This run uses the ASAP7 PDK with modified .lib files. The gates' delay, capacitance and power values were changed, so the results differ from those of the original ASAP7. The other PDK files (.lef, .gds, wire RC) are unchanged.

**config.mk**
```make
export PLATFORM = asap7
export DESIGN_NAME = vending_controller
export DESIGN_NICKNAME = d
export VERILOG_FILES = /design/src/rtl/vending_controller.sv
export SDC_FILE = /design/constraint.sdc
export NUM_CORES = 1
export LEC_CHECK = 0
export BUFFER_PORTS_ARGS = -buffer_cell BUFx2_ASAP7_75t_R
export CAP_MARGIN = 20
export CORE_MARGIN = 1
export CORE_UTILIZATION = 45
export CORNER = TC
export DETAILED_ROUTE_END_ITERATION = 7
export GPL_TIMING_DRIVEN = 0
export PLACE_DENSITY = 0.66
export RECOVER_POWER = 100
export SYNTH_ARGS = -nofsm -noshare
export SYNTH_HDL_FRONTEND = slang
export SYNTH_SLANG_ARGS = --single-unit
export TC_NLDM_LIB_FILES = /design/modified/asap7sc7p5t_AO_RVT_TT_nldm_211120.lib /design/modified/asap7sc7p5t_INVBUF_RVT_TT_nldm_220122.lib /design/modified/asap7sc7p5t_OA_RVT_TT_nldm_211120.lib /design/modified/asap7sc7p5t_SIMPLE_RVT_TT_nldm_211120.lib /design/modified/asap7sc7p5t_SEQ_RVT_TT_nldm_220123.lib
export TNS_END_PERCENT = 50
```
**constraint.sdc**
```tcl
# times in ps, capacitances in fF
create_clock -name clk -period 664 [get_ports clk]
set_clock_uncertainty 10 [all_clocks]
set_input_delay 33.2 -clock clk [delete_from_list [all_inputs] [get_ports clk]]
set_output_delay 33.2 -clock clk [all_outputs]
set_load 5 [all_outputs]
```
**src/rtl/vending_controller.sv**
```systemverilog
// Vending controller: accumulates coin credit, validates drink selections
// against packed prices, sequences dispense and change, and refunds credit
// on cancel or after an idle timeout. Every output is driven from a register.
module vending_controller #(
    parameter int                             NUM_DRINKS = 2,
    parameter int                             CREDIT_W   = 6,
    parameter logic [NUM_DRINKS*CREDIT_W-1:0] PRICES     = {6'd9, 6'd7},
    parameter int                             MAX_CREDIT = 50,
    parameter int                             TIMEOUT    = 1000,
    parameter int                             SEL_W      = 1
) (
    input  logic                clk,
    input  logic                rst,
    input  logic                enable,
    input  logic                coin_valid,
    input  logic [3:0]          coin_val,
    input  logic                sel_valid,
    input  logic [SEL_W-1:0]    sel_drink,
    input  logic                cancel,
    output logic [CREDIT_W-1:0] credit,
    output logic                coin_reject,
    output logic                sel_short,
    output logic                dispense_valid,
    output logic [SEL_W-1:0]    dispense_drink,
    output logic                change_valid,
    output logic [CREDIT_W-1:0] change_amt,
    output logic                busy
);

    // One extra bit so that credit + coin can never wrap before the limit test.
    localparam int SUM_W = CREDIT_W + 1;
    localparam int CNT_W = (TIMEOUT > 1) ? $clog2(TIMEOUT) : 1;
    localparam logic [SUM_W-1:0] MAX_SUM  = SUM_W'(MAX_CREDIT);
    localparam logic [CNT_W-1:0] CNT_LAST = CNT_W'(TIMEOUT - 1);

    typedef enum logic [1:0] {
        S_IDLE     = 2'd0,
        S_COLLECT  = 2'd1,
        S_DISPENSE = 2'd2,
        S_REFUND   = 2'd3
    } state_t;

    // Registered state and outputs
    state_t              r_state;
    logic [CREDIT_W-1:0] r_credit;
    logic [CREDIT_W-1:0] r_change;
    logic [CNT_W-1:0]    r_idle_cnt;
    logic                r_coin_reject;
    logic                r_sel_short;
    logic                r_dispense_valid;
    logic [SEL_W-1:0]    r_dispense_drink;
    logic                r_change_valid;
    logic [CREDIT_W-1:0] r_change_amt;
    logic                r_busy;

    // Next-state values
    state_t              w_state_nxt;
    logic [CREDIT_W-1:0] w_credit_nxt;
    logic [CREDIT_W-1:0] w_change_nxt;
    logic [CNT_W-1:0]    w_idle_cnt_nxt;
    logic                w_coin_reject_nxt;
    logic                w_sel_short_nxt;
    logic                w_dispense_valid_nxt;
    logic [SEL_W-1:0]    w_dispense_drink_nxt;
    logic                w_change_valid_nxt;
    logic [CREDIT_W-1:0] w_change_amt_nxt;
    logic                w_busy_nxt;

    // Input qualification
    logic                w_cancel_take;
    logic                w_sel_idx_ok;
    logic [CREDIT_W-1:0] w_price;
    logic                w_sel_live;
    logic                w_sel_take;
    logic                w_sel_short;
    logic [SUM_W-1:0]    w_sum;
    logic                w_coin_take;
    logic                w_timeout;

    // Decode cancel > selection > coin priority and the idle timeout.
    always_comb begin
        w_cancel_take = cancel && (r_state == S_COLLECT);
        w_sel_idx_ok  = (int'(sel_drink) < NUM_DRINKS);
        w_price       = w_sel_idx_ok ? PRICES[int'(sel_drink)*CREDIT_W +: CREDIT_W] : '0;
        // Selections only count while collecting, enabled and not overridden by cancel.
        w_sel_live    = sel_valid && enable && (r_state == S_COLLECT) && !w_cancel_take;
        w_sel_take    = w_sel_live && w_sel_idx_ok && (r_credit >= w_price);
        w_sel_short   = w_sel_live && !w_sel_take;
        w_sum         = {1'b0, r_credit} + SUM_W'(coin_val);
        w_coin_take   = coin_valid && enable && (coin_val != 4'd0)
                        && ((r_state == S_IDLE) || (r_state == S_COLLECT))
                        && (w_sum <= MAX_SUM) && !w_cancel_take && !w_sel_take;
        // Any accepted coin or short selection this cycle restarts the idle window instead.
        w_timeout     = (r_state == S_COLLECT) && (r_idle_cnt == CNT_LAST)
                        && !w_cancel_take && !w_sel_take && !w_sel_short && !w_coin_take;
    end

    // Next-state and next-output logic.
    always_comb begin
        // NOTE: every signal gets a default before the case so no path leaves it unassigned (no latch).
        w_state_nxt          = r_state;
        w_credit_nxt         = r_credit;
        w_change_nxt         = r_change;
        w_idle_cnt_nxt       = r_idle_cnt;
        w_coin_reject_nxt    = coin_valid && !w_coin_take;
        w_sel_short_nxt      = w_sel_short;
        w_dispense_valid_nxt = 1'b0;
        w_dispense_drink_nxt = '0;
        w_change_valid_nxt   = 1'b0;
        w_change_amt_nxt     = '0;

        case (r_state)
            S_IDLE: begin
                if (w_coin_take) begin
                    w_state_nxt    = S_COLLECT;
                    w_credit_nxt   = w_sum[CREDIT_W-1:0];
                    w_idle_cnt_nxt = '0;
                end
            end
            S_COLLECT: begin
                if (w_cancel_take || w_timeout) begin
                    w_state_nxt        = S_REFUND;
                    w_change_valid_nxt = 1'b1;
                    w_change_amt_nxt   = r_credit;
                    w_credit_nxt       = '0;
                    w_idle_cnt_nxt     = '0;
                end else if (w_sel_take) begin
                    w_state_nxt          = S_DISPENSE;
                    w_dispense_valid_nxt = 1'b1;
                    w_dispense_drink_nxt = sel_drink;
                    w_change_nxt         = r_credit - w_price;
                    w_credit_nxt         = '0;
                    w_idle_cnt_nxt       = '0;
                end else begin
                    if (w_coin_take) begin
                        w_credit_nxt = w_sum[CREDIT_W-1:0];
                    end
                    if (w_coin_take || w_sel_short) begin
                        w_idle_cnt_nxt = '0;
                    end else begin
                        w_idle_cnt_nxt = r_idle_cnt + CNT_W'(1);
                    end
                end
            end
            S_DISPENSE: begin
                w_change_nxt = '0;
                if (r_change != '0) begin
                    w_state_nxt        = S_REFUND;
                    w_change_valid_nxt = 1'b1;
                    w_change_amt_nxt   = r_change;
                end else begin
                    w_state_nxt = S_IDLE;
                end
            end
            S_REFUND: begin
                w_state_nxt = S_IDLE;
            end
            default: begin
                w_state_nxt = S_IDLE;
            end
        endcase

        w_busy_nxt = (w_state_nxt == S_DISPENSE) || (w_state_nxt == S_REFUND);
    end

    // State and output registers; reset aborts any transaction in flight.
    always_ff @(posedge clk or negedge rst) begin
        if (!rst) begin
            r_state          <= S_IDLE;
            r_credit         <= '0;
            r_change         <= '0;
            r_idle_cnt       <= '0;
            r_coin_reject    <= 1'b0;
            r_sel_short      <= 1'b0;
            r_dispense_valid <= 1'b0;
            r_dispense_drink <= '0;
            r_change_valid   <= 1'b0;
            r_change_amt     <= '0;
            r_busy           <= 1'b0;
        end else begin
            // NOTE: non-blocking assignments so every register samples pre-edge values.
            r_state          <= w_state_nxt;
            r_credit         <= w_credit_nxt;
            r_change         <= w_change_nxt;
            r_idle_cnt       <= w_idle_cnt_nxt;
            r_coin_reject    <= w_coin_reject_nxt;
            r_sel_short      <= w_sel_short_nxt;
            r_dispense_valid <= w_dispense_valid_nxt;
            r_dispense_drink <= w_dispense_drink_nxt;
            r_change_valid   <= w_change_valid_nxt;
            r_change_amt     <= w_change_amt_nxt;
            r_busy           <= w_busy_nxt;
        end
    end

    assign credit         = r_credit;
    assign coin_reject    = r_coin_reject;
    assign sel_short      = r_sel_short;
    assign dispense_valid = r_dispense_valid;
    assign dispense_drink = r_dispense_drink;
    assign change_valid   = r_change_valid;
    assign change_amt     = r_change_amt;
    assign busy           = r_busy;

endmodule

```
**asap7_excerpts/config.mk**
```make
# Some lines of asap7/config.mk
# A value set with ?= is a default, which the design's own settings replace.
export DONT_USE_CELLS          = *x1p*_ASAP7* *xp*_ASAP7*
export DONT_USE_CELLS          += SDF* ICG*
export MIN_ROUTING_LAYER       ?= M2
export MIN_CLK_ROUTING_LAYER   ?= M4
export MAX_ROUTING_LAYER       ?= M7
```
**asap7_excerpts/tech.lef**
```lef
# Some lines of asap7/lef/asap7_tech_1x_201209.lef
LAYER M2
  TYPE ROUTING ;
  DIRECTION HORIZONTAL ;
  WIDTH 0.018 ;
  PITCH 0.045 0.036 ;
END M2
LAYER M3
  TYPE ROUTING ;
  DIRECTION VERTICAL ;
  PITCH 0.036 ;
  WIDTH 0.018 ;
END M3
LAYER M4
  TYPE ROUTING ;
  DIRECTION HORIZONTAL ;
  PITCH 0.048 ;
  WIDTH 0.024 ;
END M4
LAYER M5
  TYPE ROUTING ;
  DIRECTION VERTICAL ;
  PITCH 0.048 ;
  WIDTH 0.024 ;
END M5
LAYER M6
  TYPE ROUTING ;
  DIRECTION HORIZONTAL ;
  PITCH 0.064 ;
  WIDTH 0.032 ;
END M6
LAYER M7
  TYPE ROUTING ;
  DIRECTION VERTICAL ;
  PITCH 0.064 ;
  WIDTH 0.032 ;
  TYPE ROUTING ;
  DIRECTION VERTICAL ;
END M7
# Some lines of asap7/lef/asap7sc7p5t_28_R_1x_220121a.lef
SITE asap7sc7p5t
  CLASS CORE ;
  SIZE 0.054 BY 0.270 ;
END asap7sc7p5t
```
**asap7_excerpts/setRC.tcl**
```tcl
# Some lines of asap7/setRC.tcl
# kohm/um and fF/um, for estimates until the routed wires are extracted.
set_layer_rc -layer M2 -resistance 4.62311E-02 -capacitance 1.84542E-01
set_layer_rc -layer M3 -resistance 3.63251E-02 -capacitance 1.53955E-01
set_layer_rc -layer M4 -resistance 2.03083E-02 -capacitance 1.89434E-01
set_layer_rc -layer M5 -resistance 1.93005E-02 -capacitance 1.71593E-01
set_layer_rc -layer M6 -resistance 1.18619E-02 -capacitance 1.76146E-01
set_layer_rc -layer M7 -resistance 1.25311E-02 -capacitance 1.47030E-01
set_wire_rc -signal -resistance 3.23151E-02 -capacitance 1.73323E-01
set_wire_rc -clock -resistance 5.13971E-02 -capacitance 1.44549E-01
```
**asap7_excerpts/modified/cells.lib**
```liberty
/* modified .lib: these are not the original PDK's values */
/* An excerpt, not the whole library; the values are the modified ones that the flow read. It holds,
   for a selection of cell families, the type with the most total area after synthesis (run 1). It
   also covers part of the worst setup path after layout (run 1). Delay tables are given for some
   arcs of that path, cut to the rows and columns near its slews and loads. Where several tables fit
   an arc's edges, the slowest sets its delay; tables that set no delay on this path are left out.
   The other tables are samples, cut to their first index points. Units and nominal conditions, the
   same in each file, are given once. Other cells, attributes and tables are omitted. */
/* /design/modified/asap7sc7p5t_AO_RVT_TT_nldm_211120.lib (modified) */
library (asap7sc7p5t_AO_RVT_TT_nldm_211120) {
  delay_model : table_lookup;
  capacitive_load_unit (1,ff);
  leakage_power_unit : "1pW";
  time_unit : "1ps";
  voltage_unit : "1V";
  nom_voltage : 0.7;
  lu_table_template (delay_template_7x7_x1) {
    variable_1 : input_net_transition;
    variable_2 : total_output_net_capacitance;
  }
  cell (AO21x1_ASAP7_75t_R) {
    area : 0.08748;
    leakage_power () {
      value : 55.8132;
    }
    pin (Y) {
      direction : output;
      function : "(A1 * A2) + (B)";
    }
    pin (A1) {
      direction : input;
      capacitance : 0.695031;
    }
    pin (A2) {
      direction : input;
      capacitance : 0.712525;
    }
    pin (B) {
      direction : input;
      capacitance : 0.713421;
    }
  }
  cell (AO221x1_ASAP7_75t_R) {
    area : 0.1458;
    pin (Y) {
      direction : output;
      function : "(A1 * A2) + (B1 * B2) + (C)";
      timing () {
        related_pin : "C";
        timing_sense : positive_unate;
        timing_type : combinational;
        when : "(A1 * !A2 * B1 * !B2)";
        cell_fall (delay_template_7x7_x1) {
          index_1 ("10, 20, 40");
          index_2 ("2.88, 5.76");
          values ( \
            "36.1146, 45.4018", \
            "38.3325, 47.6249", \
            "42.6157, 51.8336" \
          );
        }
      }
    }
    pin (A1) {
      direction : input;
      capacitance : 0.589888;
    }
    pin (A2) {
      direction : input;
      capacitance : 0.547007;
    }
    pin (B1) {
      direction : input;
      capacitance : 0.647295;
    }
    pin (B2) {
      direction : input;
      capacitance : 0.606193;
    }
    pin (C) {
      direction : input;
      capacitance : 0.602073;
    }
  }
}
/* /design/modified/asap7sc7p5t_INVBUF_RVT_TT_nldm_220122.lib (modified) */
library (asap7sc7p5t_INVBUF_RVT_TT_nldm_211120) {
  lu_table_template (delay_template_7x7_x1) {
    variable_1 : input_net_transition;
    variable_2 : total_output_net_capacitance;
  }
  cell (BUFx6f_ASAP7_75t_R) {
    area : 0.1458;
    leakage_power () {
      value : 257.841;
    }
    pin (Y) {
      direction : output;
      function : "A";
      timing () {
        related_pin : "A";
        timing_sense : positive_unate;
        timing_type : combinational;
        cell_rise (delay_template_7x7_x1) {
          index_1 ("10, 20, 40");
          index_2 ("5.76, 11.52");
          values ( \
            "30.1382, 36.952", \
            "35.4115, 42.197", \
            "43.5051, 50.3651" \
          );
        }
      }
    }
    pin (A) {
      direction : input;
      capacitance : 1.76822;
    }
  }
  cell (INVx1_ASAP7_75t_R) {
    area : 0.04374;
    leakage_power () {
      value : 19.4403;
    }
    pin (Y) {
      direction : output;
      function : "!A";
    }
    pin (A) {
      direction : input;
      capacitance : 0.663323;
    }
  }
  cell (INVx2_ASAP7_75t_R) {
    area : 0.05832;
    pin (Y) {
      direction : output;
      function : "!A";
      timing () {
        related_pin : "A";
        timing_sense : negative_unate;
        timing_type : combinational;
        cell_fall (delay_template_7x7_x1) {
          index_1 ("40, 80, 160");
          index_2 ("5.76, 11.52");
          values ( \
            "21.8084, 31.2868", \
            "29.3765, 42.093", \
            "39.0673, 56.5085" \
          );
        }
      }
    }
    pin (A) {
      direction : input;
      capacitance : 1.27631;
    }
  }
}
/* /design/modified/asap7sc7p5t_OA_RVT_TT_nldm_211120.lib (modified) */
library (asap7sc7p5t_OA_RVT_TT_nldm_211120) {
  lu_table_template (delay_template_7x7_x1) {
    variable_1 : input_net_transition;
    variable_2 : total_output_net_capacitance;
  }
  cell (OA211x2_ASAP7_75t_R) {
    area : 0.11664;
    leakage_power () {
      value : 60.2095;
    }
    pin (Y) {
      direction : output;
      function : "(A1 * B * C) + (A2 * B * C)";
      timing () {
        related_pin : "A1";
        timing_sense : positive_unate;
        timing_type : combinational;
        cell_rise (delay_template_7x7_x1) {
          index_1 ("5, 10");
          index_2 ("1.44, 2.88");
          values ( \
            "29.1751, 33.8182", \
            "30.7377, 35.3866" \
          );
        }
      }
    }
    pin (A1) {
      direction : input;
      capacitance : 0.644281;
    }
    pin (A2) {
      direction : input;
      capacitance : 0.682319;
    }
    pin (B) {
      direction : input;
      capacitance : 0.519832;
    }
    pin (C) {
      direction : input;
      capacitance : 0.533879;
    }
  }
}
/* /design/modified/asap7sc7p5t_SIMPLE_RVT_TT_nldm_211120.lib (modified) */
library (asap7sc7p5t_SIMPLE_RVT_TT_nldm_211120) {
  lu_table_template (delay_template_7x7_x1) {
    variable_1 : input_net_transition;
    variable_2 : total_output_net_capacitance;
  }
  power_lut_template (power_template_7x7_x1) {
    variable_1 : input_transition_time;
    variable_2 : total_output_net_capacitance;
  }
  cell (AND2x2_ASAP7_75t_R) {
    area : 0.08748;
    pin (Y) {
      direction : output;
      function : "(A * B)";
      timing () {
        related_pin : "B";
        timing_sense : positive_unate;
        timing_type : combinational;
        cell_fall (delay_template_7x7_x1) {
          index_1 ("40, 80, 160");
          index_2 ("1.44, 2.88, 5.76");
          values ( \
            "41.9323, 46.2826, 53.4813", \
            "54.307, 58.9414, 66.5558", \
            "71.6783, 76.8597, 85.0337" \
          );
        }
      }
    }
    pin (A) {
      direction : input;
      capacitance : 0.536492;
    }
    pin (B) {
      direction : input;
      capacitance : 0.584217;
    }
  }
  cell (AND3x4_ASAP7_75t_R) {
    area : 0.20412;
    leakage_power () {
      value : 166.523;
    }
    pin (Y) {
      direction : output;
      function : "(A * B * C)";
    }
    pin (A) {
      direction : input;
      capacitance : 1.10435;
    }
    pin (B) {
      direction : input;
      capacitance : 1.05766;
    }
    pin (C) {
      direction : input;
      capacitance : 1.09312;
    }
  }
  cell (FAx1_ASAP7_75t_R) {
    area : 0.20412;
    leakage_power () {
      value : 120.948;
    }
    pin (CON) {
      direction : output;
      function : "(!A * !B) + (!A * !CI) + (!B * !CI)";
      timing () {
        related_pin : "CI";
        timing_sense : negative_unate;
        timing_type : combinational;
        when : "(A * !B)";
        cell_fall (delay_template_7x7_x1) {
          index_1 ("20, 40");
          index_2 ("1.44, 2.88");
          values ( \
            "35.7266, 48.8028", \
            "45.7055, 58.7723" \
          );
        }
      }
    }
    pin (SN) {
      direction : output;
      function : "(A * B * !CI) + (A * !B * CI) + (!A * B * CI) + (!A * !B * !CI)";
    }
    pin (A) {
      direction : input;
      capacitance : 1.88177;
    }
    pin (B) {
      direction : input;
      capacitance : 2.05661;
    }
    pin (CI) {
      direction : input;
      capacitance : 1.53929;
    }
  }
  cell (NAND2x1_ASAP7_75t_R) {
    area : 0.08748;
    leakage_power () {
      value : 60.2154;
    }
    pin (Y) {
      direction : output;
      function : "(!A) + (!B)";
      timing () {
        related_pin : "B";
        timing_sense : negative_unate;
        timing_type : combinational;
        cell_rise (delay_template_7x7_x1) {
          index_1 ("20, 40, 80");
          index_2 ("1.44, 2.88");
          values ( \
            "18.2901, 24.6901", \
            "24.5384, 32.576", \
            "33.4592, 44.3477" \
          );
        }
      }
      internal_power () {
        related_pin : "B";
        rise_power (power_template_7x7_x1) {
          index_1 ("5, 10");
          index_2 ("0.72, 1.44, 2.88");
          values ( \
            "0.149299, 0.155238, 0.160048", \
            "0.143426, 0.148079, 0.153461" \
          );
        }
      }
    }
    pin (A) {
      direction : input;
      capacitance : 1.39616;
    }
    pin (B) {
      direction : input;
      capacitance : 1.39637;
    }
  }
  cell (NOR2x1_ASAP7_75t_R) {
    area : 0.08748;
    leakage_power () {
      value : 36.1076;
    }
    pin (Y) {
      direction : output;
      function : "(!A * !B)";
      timing () {
        related_pin : "A";
        timing_sense : negative_unate;
        timing_type : combinational;
        cell_rise (delay_template_7x7_x1) {
          index_1 ("5, 10, 20");
          index_2 ("0.72, 1.44, 2.88");
          values ( \
            "14.7189, 19.1684, 27.9339", \
            "17.1035, 21.5881, 30.3992", \
            "20.8895, 25.8797, 34.7381" \
          );
        }
      }
    }
    pin (A) {
      direction : input;
      capacitance : 1.11151;
    }
    pin (B) {
      direction : input;
      capacitance : 1.12907;
    }
  }
  cell (OR3x1_ASAP7_75t_R) {
    area : 0.08748;
    leakage_power () {
      value : 39.5146;
    }
    pin (Y) {
      direction : output;
      function : "(A) + (B) + (C)";
      timing () {
        related_pin : "A";
        timing_sense : positive_unate;
        timing_type : combinational;
        cell_rise (delay_template_7x7_x1) {
          index_1 ("5, 10");
          index_2 ("0.72, 1.44");
          values ( \
            "13.0386, 16.0377", \
            "14.6808, 17.6742" \
          );
        }
      }
    }
    pin (A) {
      direction : input;
      capacitance : 0.739386;
    }
    pin (B) {
      direction : input;
      capacitance : 0.691328;
    }
    pin (C) {
      direction : input;
      capacitance : 0.691685;
    }
  }
  cell (TIEHIx1_ASAP7_75t_R) {
    area : 0.04374;
    leakage_power () {
      value : 0.394575;
    }
    pin (H) {
      direction : output;
      function : "1";
    }
  }
  cell (XNOR2x2_ASAP7_75t_R) {
    area : 0.16038;
    leakage_power () {
      value : 94.6148;
    }
    pin (Y) {
      direction : output;
      function : "(A * B) + (!A * !B)";
      timing () {
        related_pin : "A";
        timing_sense : positive_unate;
        timing_type : combinational;
        when : "B";
        cell_rise (delay_template_7x7_x1) {
          index_1 ("5, 10, 20");
          index_2 ("1.44, 2.88, 5.76");
          values ( \
            "20.78, 24.287, 30.3094", \
            "21.8756, 25.3821, 31.4058", \
            "24.009, 27.5038, 33.5051" \
          );
        }
      }
      internal_power () {
        related_pin : "B";
        when : "!A";
        rise_power (power_template_7x7_x1) {
          index_1 ("5, 10");
          index_2 ("1.44, 2.88");
          values ( \
            "0.303608, 0.308468", \
            "0.301154, 0.305812" \
          );
        }
      }
    }
    pin (A) {
      direction : input;
      capacitance : 1.26445;
    }
    pin (B) {
      direction : input;
      capacitance : 1.22245;
    }
  }
}
/* /design/modified/asap7sc7p5t_SEQ_RVT_TT_nldm_220123.lib (modified) */
library (asap7sc7p5t_SEQ_RVT_TT_nldm_220123) {
  lu_table_template (delay_template_7x7) {
    variable_1 : input_net_transition;
    variable_2 : total_output_net_capacitance;
  }
  power_lut_template (passive_power_template_7x1) {
    variable_1 : input_transition_time;
  }
  cell (DFFASRHQNx1_ASAP7_75t_R) {
    area : 0.37908;
    leakage_power () {
      value : 109.651;
    }
    pin (QN) {
      direction : output;
      function : "IQN";
      timing () {
        related_pin : "CLK";
        timing_sense : non_unate;
        timing_type : rising_edge;
        cell_rise (delay_template_7x7) {
          index_1 ("40, 80, 160");
          index_2 ("5.76, 11.52");
          values ( \
            "98.7526, 125.455", \
            "107.445, 134.167", \
            "119.255, 145.924" \
          );
        }
      }
    }
    pin (CLK) {
      direction : input;
      capacitance : 0.527705;
      internal_power () {
        when : "(!D * !RESETN * !SETN * !QN)";
        rise_power (passive_power_template_7x1) {
          index_1 ("5, 10");
          values ( \
            "0.162879, 0.161106" \
          );
        }
      }
    }
    pin (D) {
      direction : input;
      capacitance : 0.640314;
    }
    pin (RESETN) {
      direction : input;
      capacitance : 0.843361;
    }
    pin (SETN) {
      direction : input;
      capacitance : 1.23057;
    }
    ff (IQN,IQNN) {
      clear : "!SETN";
      clocked_on : "CLK";
      next_state : "!D";
      preset : "!RESETN";
    }
  }
}
```
# results with the modified .lib
# Use of the excerpt's cells after synthesis (run 1)
[synth_cell_usage]
columns = ["lib_cell", "count", "total_area_um2"]
rows = [
  ["DFFASRHQNx1", 35, 13.268],
  ["NAND2x1", 20, 1.750],
  ["XNOR2x2", 9, 1.443],
  ["OA211x2", 11, 1.283],
  ["INVx1", 29, 1.268],
  ["AND3x4", 5, 1.021],
  ["AND2x2", 11, 0.962],
  ["OR3x1", 10, 0.875],
  ["AO21x1", 8, 0.700],
  ["NOR2x1", 7, 0.612],
  ["BUFx6f", 3, 0.437],
  ["FAx1", 2, 0.408],
  ["INVx2", 3, 0.175],
  ["TIEHIx1", 1, 0.044],
  ["other types (24)", 77, 8.806],
  ["total", 231, 33.053],
]

# Worst setup path after layout (run 1), arc by arc
# Extracted parasitics: loads include the wires, and delays are computed at the effective capacitance, not at the whole load.
[layout_path_start]
kind = "register to register"
launch_clock_arrival_ps = 95.9
[layout_path_arcs]
columns = ["lib_cell", "arc", "edge_in_out", "input_wire_delay_ps", "input_slew_ps", "output_load_fF", "cell_delay_ps"]
rows = [
  ["DFFASRHQNx1", "CLK to QN", "rise to rise", 0.0, 59.0, 7.16, 109.2],
  ["INVx2", "A to Y", "rise to fall", 0.2, 84.9, 8.09, 34.7],
  ["NAND2x1", "B to Y", "fall to rise", 1.2, 43.9, 1.66, 26.7],
  ["FAx1", "CI to CON", "rise to fall", 0.1, 29.5, 2.54, 50.4],
  ["AND2x2", "B to Y", "fall to fall", 0.2, 97.7, 1.94, 59.8],
  ["AO221x1", "C to Y", "fall to fall", 0.1, 20.0, 4.35, 42.9],
  ["NAND2x1", "A to Y", "fall to rise", 0.4, 34.6, 3.26, 34.4],
  ["AND3x1", "B to Y", "rise to rise", 0.3, 42.7, 0.72, 41.7],
  ["AO32x1", "A3 to Y", "rise to rise", 0.1, 18.2, 2.07, 28.7],
  ["BUFx6f", "A to Y", "rise to rise", 0.3, 23.1, 8.11, 39.0],
  ["AND4x2", "C to Y", "rise to rise", 0.6, 27.2, 1.85, 55.6],
  ["BUFx6f", "A to Y", "rise to rise", 0.1, 26.2, 10.06, 42.0],
  ["AND3x4", "A to Y", "rise to rise", 2.5, 33.6, 0.85, 41.5],
]
[layout_path_end]
arrival_time_ps = 708.4
required_time_ps = 731.6
path_slack_ps = 23.2

# results with the modified .lib
==> impl_metrics.csv, run 1 <==
group,metric,value,unit
finish,nets,320,
placement,dp_hpwl,466,microns
clock_tree,htree_levels,2,
grt,grt_pass1_wl,991,microns
sta,maxSlewHeadroom,0.138,
finish,drive_gt1_frac,0.357,
sta,setup_viol,0,
synth,yosys_warnings,1,
finish,final_cell_mix,"BUFx2, DFFASRHQNx1, TIEHIx1",
power_and_ir_drop,power.switching,181,uW
clock_tree,clk_latency,97,ps
setup_path,cp_max_fo,10,
power_and_ir_drop,p_leak,0.0129,uW
floorplan,start_util,0.463,
setup_path,path_class,"reg -> reg",
drt,drt-initial-drc-count,63,
grt,grt_max_degree,36,
sta,fin_ws,23.2,ps
grt,grt-ovfl-total,0,
synth,synth-seq-cells,35,
finish,antenna_cells,0,
floorplan,fp-row-count,31,
sta,rsz0062_at_grt,"no",
grt,grt_pass1_vias,2183,
sta,slew_violations,0,
setup_path,arrival,708,ps
clock_tree,cts.clk_slew.worst_paths,59,ps
clock_tree,ctsResizeCount,0,
clock_tree,cts_root_buffer,"BUFx2",
synth,synthFlopType,"DFFASRHQNx1",
floorplan,fp.dieW,10.6,microns
synth,syn_avg_cell_area,0.143,sq um
floorplan,core_area,71.4,sq um
sta,hold_viol_final,0,
floorplan,die_h,10.6,microns
drt,route.antenna.remaining_nets,0,
sta,worst_pin_slew,276,ps
setup_path,endpoint_kind,"flip-flop",
grt,grt_usage,0.0691,
drt,drc,0,
synth,postSynth.asyncResetShare,1.00,
clock_tree,postCtsHoldBufs,7,
synth,synth_area,33.1,sq um
floorplan,dieArea,112,sq um
power_and_ir_drop,vdd_drop_max,1.72,mV
synth,postSynthCellCount,231,
placement,io_buffers,28,
placement,place.gp.congestion,0.515,
drt,wl_per_cell,1.64,microns
drt,drt-total-wl,607,microns
setup_path,startpoint_type,"flip-flop",
finish,mostFrequentLayoutCell,"BUFx2",
finish,area_growth,19.4,%
power_and_ir_drop,internal_power,132,uW
clock_tree,clock_sinks,35,
clock_tree,cts_setup_buffers,0,
placement,place_ws,42.9,ps
worst_hold_path,hp-class,"in -> async",
sta,max_freq,1560,MHz
synth,synth.distinct_cells,38,
setup_path,worstPathRequired,732,ps
power_and_ir_drop,p_seq_frac,0.220,
sta,finalCriticalPeriod,641,ps
clock_tree,clockBufferDepth,2,
clock_tree,cts_tree,"done",
drt,detail_route.first_pass.iterations,4,
power_and_ir_drop,powerDensity,7920,nW/um^2
run,max_cap_violations,0,
synth,yosysSeqAreaShare,0.401,
power_and_ir_drop,p_clk_frac,0.124,
floorplan,io-pin-count,29,
drt,via_count,2327,
sta,setup_tns,0,ps
power_and_ir_drop,combPwrFrac,0.656,
power_and_ir_drop,power_switching_share,0.578,
run_status,status,"finished clean",
drt,vias_per_cell,6.29,
sta,period_share,0.965,
clock_tree,cts_made_buffers,5,
## per-stage QoR
step                 util  power [uW]  cells  hold slack (ps)  area, sq um
floorplan               -         243    265          -0.0789         34.5
global placement    0.538         276    355             60.5         38.4
detailed placement  0.538         277    355             60.7         38.4
CTS                 0.554         316    370             6.43         39.6
global route        0.552         326    370             3.16         39.5
finish              0.552         312    370             7.98         39.5
## final cells by class
| cell class | count | area (sq um) |
|---|---|---|
| Clock inverter | 1 | 0.0729 |
| Sequential cell | 35 | 13.3 |
| Tie cell | 35 | 1.53 |
| Timing Repair Buffer | 35 | 2.55 |
| Buffer | 7 | 0.729 |
| Multi-Input combinational cell | 156 | 17.5 |
| Inverter | 32 | 1.41 |
| Tap cell | 62 | 1.81 |
| Fill cell | 405 | 32.0 |
| Clock buffer | 7 | 0.598 |
## cell families after synthesis
family	count (synthesis)	share of synthesized area
other	1	0.00132
adder cells (fa/ha/maj)	2	0.0124
AND/OR/NAND/NOR	85	0.255
AO/OA/AOI/OAI	58	0.210
buffers and inverters	39	0.0662
XOR/XNOR	11	0.0534
flip-flops	35	0.401
## synth_stat cells, drive strengths merged, types with 8 or more instances
master	n	area [sq um]
INV	32	1.44
OA211	11	1.28
OAI21	11	1.28
AND3	14	1.81
DFFASRHQN	35	13.3
AND2	12	1.11
AO21	8	0.700
XNOR2	9	1.44
NAND2	20	1.75
OR3	10	0.875
OR2	8	0.700
## path summary, 6_finish.rpt
check	end	slack [ps]	startpoint	cells past startpoint
worst max register to register	r_idle_cnt[9]	23	credit[0]	12
min in group clk	sel_short	9	enable	4
worst max-delay path	r_idle_cnt[9]	23	credit[0]	12
worst min register to register	change_amt[3]	52	r_change[3]	1
max in group asynchronous	r_state[1]	579	rst	2
worst min-delay path	credit[3]	8	rst	2
## flip-flops by register name (all words and copies together), names as in the netlist
name,count
coin_reject,1
sel_short,1
r_idle_cnt,10
r_change,6
r_state,2
change_amt,6
change_valid,1
dispense_valid,1
dispense_drink,1
credit,6
## routing by layer
layer / GRT usage / part of all wire / vias to the layer above / wire, microns
M1: - / - / 910 / -
M2: 0.154 / 0.40 / 1309 / 244
M3: 0.140 / 0.49 / 90 / 296
M4: 0.0226 / 0.082 / 18 / 50
M5: 0.0205 / 0.028 / 0 / 17
M6: 0 / 0 / 0 / 0
M7: 0 / 0 / - / 0
## power groups by stage
stage | Sequential (uW) | Clock (uW) | Combinational (uW)
floorplan | 66.3 | 0 | 177
global placement | 69.9 | 0 | 206
detailed placement | 70.1 | 0 | 207
CTS | 68.9 | 39.3 | 208
global route | 70.3 | 41.4 | 214
finish | 68.9 | 38.6 | 205
## worst max-delay path: stages, from the launching register on
cell,delay [ps]
DFFASRHQNx1,109
INVx2,35
NAND2x1,27
FAx1,50
AND2x2,60
AO221x1,43
NAND2x1,34
AND3x1,42
AO32x1,29
BUFx6f,39
AND4x2,56
BUFx6f,42
AND3x4,41
Note: power is estimated with default switching activity, not from simulation.
==> run 2: changes to the inputs <==
Settings changed: CORE_UTILIZATION 45 to 55, PLACE_DENSITY 0.66 to 0.77.
# results with the modified .lib
==> impl_metrics.csv, run 2 (same netlist as run 1, synthesis figures left out) <==
group,metric,value,unit
setup_path,startpoint_type,"flip-flop",
grt,grt-ovfl-total,0,
sta,slew_violations,0,
finish,final_cell_mix,"BUFx2, DFFASRHQNx1, TIEHIx1",
placement,place_area,38.2,sq um
floorplan,fp.dieW,9.75,microns
setup_path,endpoint_kind,"flip-flop",
placement,dp_hpwl,456,microns
drt,detail_route.first_pass.iterations,4,
floorplan,dieArea,95.1,sq um
drt,drt-initial-drc-count,48,
finish,mostFrequentLayoutCell,"BUFx2",
sta,maxSlewHeadroom,0.160,
sta,max_freq,1560,MHz
power_and_ir_drop,vdd_drop_max,1.88,mV
grt,grt_pass1_wl,990,microns
sta,finalCriticalPeriod,640,ps
finish,nets,319,
setup_path,arrival,707,ps
sta,hold_viol_final,0,
clock_tree,cts_made_buffers,5,
setup_path,cp_max_fo,10,
finish,fin_cells,363,
power_and_ir_drop,p_leak,0.0129,uW
clock_tree,htree_levels,2,
setup_path,rr_startpoint,"credit[0]",
placement,dp_cells,349,
sta,period_share,0.964,
setup_path,ff2ff_setup_slack,24,ps
clock_tree,clockBufferDepth,2,
finish,final_core_util,0.673,
setup_path,rr_endpoint,"r_idle_cnt[6]",
clock_tree,cts_root_buffer,"BUFx2",
clock_tree,clk_latency,97,ps
clock_tree,cts.clk_slew.worst_paths,60,ps
drt,drt-total-wl,584,microns
setup_path,path_class,"reg -> reg",
drt,wl_per_cell,1.61,microns
drt,route.antenna.remaining_nets,0,
finish,top_register,"r_idle_cnt",
drt,wl_m3,285,microns
floorplan,fp-row-count,28,
floorplan,start_util,0.566,
sta,setup_tns,0,ps
run_status,status,"finished clean",
finish,largest_register_ffs,10,
sta,whs,6.98,ps
power_and_ir_drop,powerDensity,7980,nW/um^2
drt,vias_per_cell,6.50,
grt,grt_max_degree,36,
finish,fin_area,39.3,sq um
grt,grt_pass1_vias,2225,
drt,via_count,2358,
placement,io_buffers,28,
drt,drc,0,
sta,rsz0062_at_grt,"no",
floorplan,io-pin-count,29,
finish,area_growth,18.8,%
placement,place.gp.congestion,0.533,
floorplan,die_h,9.75,microns
setup_path,worstPathRequired,731,ps
drt,topRoutingLayerUsed,"M5",
run,max_cap_violations,0,
finish,antenna_cells,0,
setup_path,worstRegToRegCells,12,
finish,drive_gt1_frac,0.355,
grt,grt_usage,0.0785,
sta,setup_viol,0,
sta,worst_pin_slew,269,ps
clock_tree,clock_sinks,35,
clock_tree,cts_tree,"done",
floorplan,core_area,58.4,sq um
drt,wl_m2,225,microns
drt,wl_m4,59,microns
worst_hold_path,hp-class,"in -> async",
[run 2: metal layers]
| metal | GRT usage | vias to the layer above |
|---|---|---|
| M7 | 0 | - |
| M6 | 0 | 0 |
| M5 | 0.0224 | 0 |
| M4 | 0.0190 | 15 |
| M3 | 0.153 | 147 |
| M2 | 0.188 | 1288 |
| M1 | - | 908 |
[run 2: worst max path at each step]
stage | startpoint | endpoint | slack, ps
5_1_grt | credit[0] | r_idle_cnt[6] | 7
4_1_cts | credit[0] | r_idle_cnt[4] | 30
3_5_place_dp | credit[0] | r_idle_cnt[4] | 42
6_report | credit[0] | r_idle_cnt[6] | 24
2_1_floorplan | credit[0] | r_idle_cnt[9] | 65
3_3_place_gp | credit[0] | r_idle_cnt[3] | 46
[run 2: power by group]
part           internal [uW]  leakage [uW]  switching, uW
clock network           14.2      0.000427           24.0
registers               42.5       0.00201           26.1
logic                   75.7        0.0105            131
[run 2: layout make-up]
class	count	area (sq um)
fillers	322	19.1
multi-input cells	156	17.5
flip-flops and latches	35	13.3
repair buffers	34	2.48
well taps	56	1.63
tie cells	35	1.53
inverters	32	1.41
plain buffers	7	0.729
clock buffers	7	0.598
clock inverters	1	0.0729
[run 2: worst max-delay path, cell delays in order, from the launching register on]
cell and delay, ps:
DFFASRHQNx1 108, INVx2 34, NAND2x1 27, FAx1 53, AND2x2 60, AO221x1 43
NAND2x1 34, AND3x1 41, AO32x1 28, BUFx6f 38, AND4x2 55, BUFx6f 43
AND3x4 41
[run 2: what timing repair did]
action | in CTS | in global routing
setup buffers | 0 | 0
hold endpoints to repair | 38 | 0
hold buffers | 6 | 0
setup endpoints to repair | 0 | 0
gates resized for setup | 0 | 0
[run 2: stage by stage]
stage                     setup slack (ps)  power, uW
after global placement                45.6        274
after floorplan                       64.8        243
after detailed placement              42.0        277
after global routing                  6.64        325
final                                 23.8        313
after CTS                             30.3        315
==> run 3: changes to the inputs <==
Settings changed: ABC_AREA from default to 1.
# results with the modified .lib
==> impl_metrics.csv, run 3 <==
group,metric,value,unit
run_status,status,"finished clean",
clock_tree,cts_tree,"done",
setup_path,critPathSlowestCell,"DFFASRHQNx1",
placement,io_buffers,28,
clock_tree,cts_made_buffers,5,
floorplan,fp-row-count,28,
power_and_ir_drop,power_switching_share,0.590,
clock_tree,clock_sinks,35,
sta,maxSlewHeadroom,0.165,
clock_tree,ctsResizeCount,0,
sta,max_freq,1660,MHz
setup_path,startpoint_type,"flip-flop",
sta,period_share,0.906,
power_and_ir_drop,internal_power,113,uW
floorplan,dieArea,96.8,sq um
drt,vias_per_cell,6.01,
synth,syn_avg_cell_area,0.140,sq um
grt,grt_pass1_vias,2124,
floorplan,die_h,9.84,microns
finish,nets,330,
finish,largest_register_ffs,10,
floorplan,io-pin-count,29,
drt,via_count,2249,
power_and_ir_drop,vdd_drop_max,1.75,mV
sta,setup_tns,0,ps
run,max_cap_violations,0,
synth,postSynth.asyncResetShare,1.00,
setup_path,crit_chain,"INVx1 -> NAND2x1 -> FAx1 -> INVx1 -> XOR2x2 -> OA21x2 -> NAND2x1 -> NAND2x1 -> AOI21x1 -> AOI211x1 -> BUFx6f -> AO31x2",
grt,grt-ovfl-total,0,
grt,grt_pass1_wl,933,microns
setup_path,crit_family,"buffers and inverters",
finish,antenna_cells,0,
finish,final_core_util,0.679,
synth,synth_top_area_share,0.393,
sta,hold_viol_final,0,
sta,finalCriticalPeriod,602,ps
placement,place_area,38.9,sq um
power_and_ir_drop,combPwrFrac,0.649,
clock_tree,clk_latency,97,ps
floorplan,fp.dieW,9.84,microns
finish,drive_gt1_frac,0.302,
setup_path,cp_num_buf_inv,3,
setup_path,worstPathRequired,730,ps
power_and_ir_drop,p_leak,0.0126,uW
grt,grt_max_degree,36,
synth,synthFlopType,"DFFASRHQNx1",
synth,synth.distinct_cells,28,
sta,whs,6.39,ps
setup_path,critical_path.most_common_cell,"NAND2x1",
synth,yosys_warnings,1,
finish,top_register,"r_idle_cnt",
clock_tree,clockBufferDepth,2,
floorplan,start_util,0.575,
sta,rsz0062_at_grt,"no",
drt,drt-initial-drc-count,62,
finish,mostFrequentLayoutCell,"INVx1",
sta,slew_violations,0,
setup_path,cp_max_fo,10,
synth,yosysTopAreaCell,"DFFASRHQNx1",
placement,place.gp.congestion,0.560,
grt,grt_usage,0.0740,
synth,postSynthCellCount,241,
power_and_ir_drop,powerDensity,6900,nW/um^2
clock_tree,postCtsHoldBufs,7,
finish,area_growth,18.2,%
clock_tree,htree_levels,2,
drt,drt-total-wl,559,microns
clock_tree,cts_root_buffer,"BUFx2",
synth,synthTopCellsByCount,"INVx1, DFFASRHQNx1, AND2x2, OR3x1",
finish,final_cell_mix,"INVx1, BUFx2, DFFASRHQNx1, TIEHIx1",
setup_path,path_class,"reg -> reg",
sta,worst_pin_slew,267,ps
worst_hold_path,hp-class,"in -> async",
drt,wl_per_cell,1.49,microns
synth,synth_area,33.8,sq um
power_and_ir_drop,p_clk_frac,0.138,
synth,yosysSeqAreaShare,0.393,
power_and_ir_drop,p_seq_frac,0.214,
sta,setup_viol,0,
drt,drc,0,
clock_tree,cts.clk_slew.worst_paths,60,ps
power_and_ir_drop,power.switching,163,uW
clock_tree,cts_setup_buffers,0,
drt,detail_route.first_pass.iterations,2,
synth,synth_area_leaders,"DFFASRHQNx1, INVx1, AO31x2",
setup_path,critPathMaxStageDelay,109,ps
synth,synth-seq-cells,35,
finish,fin_area,39.9,sq um
setup_path,endpoint_kind,"flip-flop",
placement,dp_hpwl,440,microns
synth,synth_most_common_cell,"INVx1",
setup_path,arrival,668,ps
drt,route.antenna.remaining_nets,0,
floorplan,core_area,58.8,sq um
==> run 3: cell types whose count changed after synthesis, moves of 8 or more <==
cell	delta
INVx1	+29
AOI21x1	+9
OR2x2	-8
OAI21x1	-10
OA211x2	-11
XOR2x2	+12
AO31x2	+10
==> run 3: area by class of cell <==
cell class	count	area, sq um
repair buffers	35	2.55
plain buffers	4	0.365
well taps	56	1.63
tie cells	35	1.53
clock buffers	7	0.598
fillers	347	18.9
inverters	63	2.81
multi-input cells	138	17.1
flip-flops and latches	35	13.3
clock inverters	1	0.0729
==> run 3: kinds of logic (layout without fill, tap and decap cells) <==
family / count (synthesis) / in the layout / share of synthesized area
flops: 35 / 35 / 0.393
fa+ha+maj: 2 / 2 / 0.0121
compound gates: 55 / 55 / 0.239
buf+inv: 67 / 110 / 0.0980
xor+xnor: 19 / 19 / 0.0906
other cells: 1 / 35 / 0.00129
simple gates: 62 / 62 / 0.166
==> run 3: worst paths after layout <==
| check | end | slack, ps | cells after the start | start |
|---|---|---|---|---|
| setup / recovery | r_idle_cnt[9] | 62 | 12 | credit[0] |
| hold / removal | credit[1] | 6 | 2 | rst |
| setup reg to reg | r_idle_cnt[9] | 62 | 12 | credit[0] |
| hold reg to reg | change_amt[3] | 55 | 2 | r_change[3] |
| max in group asynchronous | r_idle_cnt[9] | 577 | 2 | rst |
| min in group clk | dispense_drink | 16 | 3 | sel_drink |
==> run 3: metal layers <==
layer	track usage	vias to the layer above	wire, microns
M3	0.147	89	274
M2	0.171	1259	226
M4	0.0196	18	37
M5	0.0243	0	19
M7	0	-	0
M1	-	883	-
M6	0	0	0
==> run 3: metrics by stage <==
step / instances / setup slack [ps] / total power [uW]
after floorplan: 275 / 113 / 212
after global placement: 359 / 96.3 / 239
after detailed placement: 359 / 95.0 / 241
after CTS: 374 / 77.4 / 279
after global routing: 374 / 39.2 / 287
final: 374 / 62.2 / 275
==> run 3: power groups by stage <==
| stage | clock, uW | sequential (uW) | combinational [uW] |
|---|---|---|---|
| after floorplan | 0 | 58.7 | 153 |
| after global placement | 0 | 60.4 | 178 |
| after detailed placement | 0 | 61.0 | 180 |
| after CTS | 38.3 | 59.8 | 181 |
| after global routing | 40.2 | 59.9 | 187 |
| final | 37.9 | 58.8 | 179 |
==> run 3: worst reg2reg max path: cells and delay by family, from the launching register on <==
family                   cells  stage delay (ps)
buffers and inverters        3              150
adder cells (fa/ha/maj)      1               59
XOR/XNOR                     1               41
AND/OR/NAND/NOR              3               79
AO/OA/AOI/OAI                4              134
flip-flops                   1              109
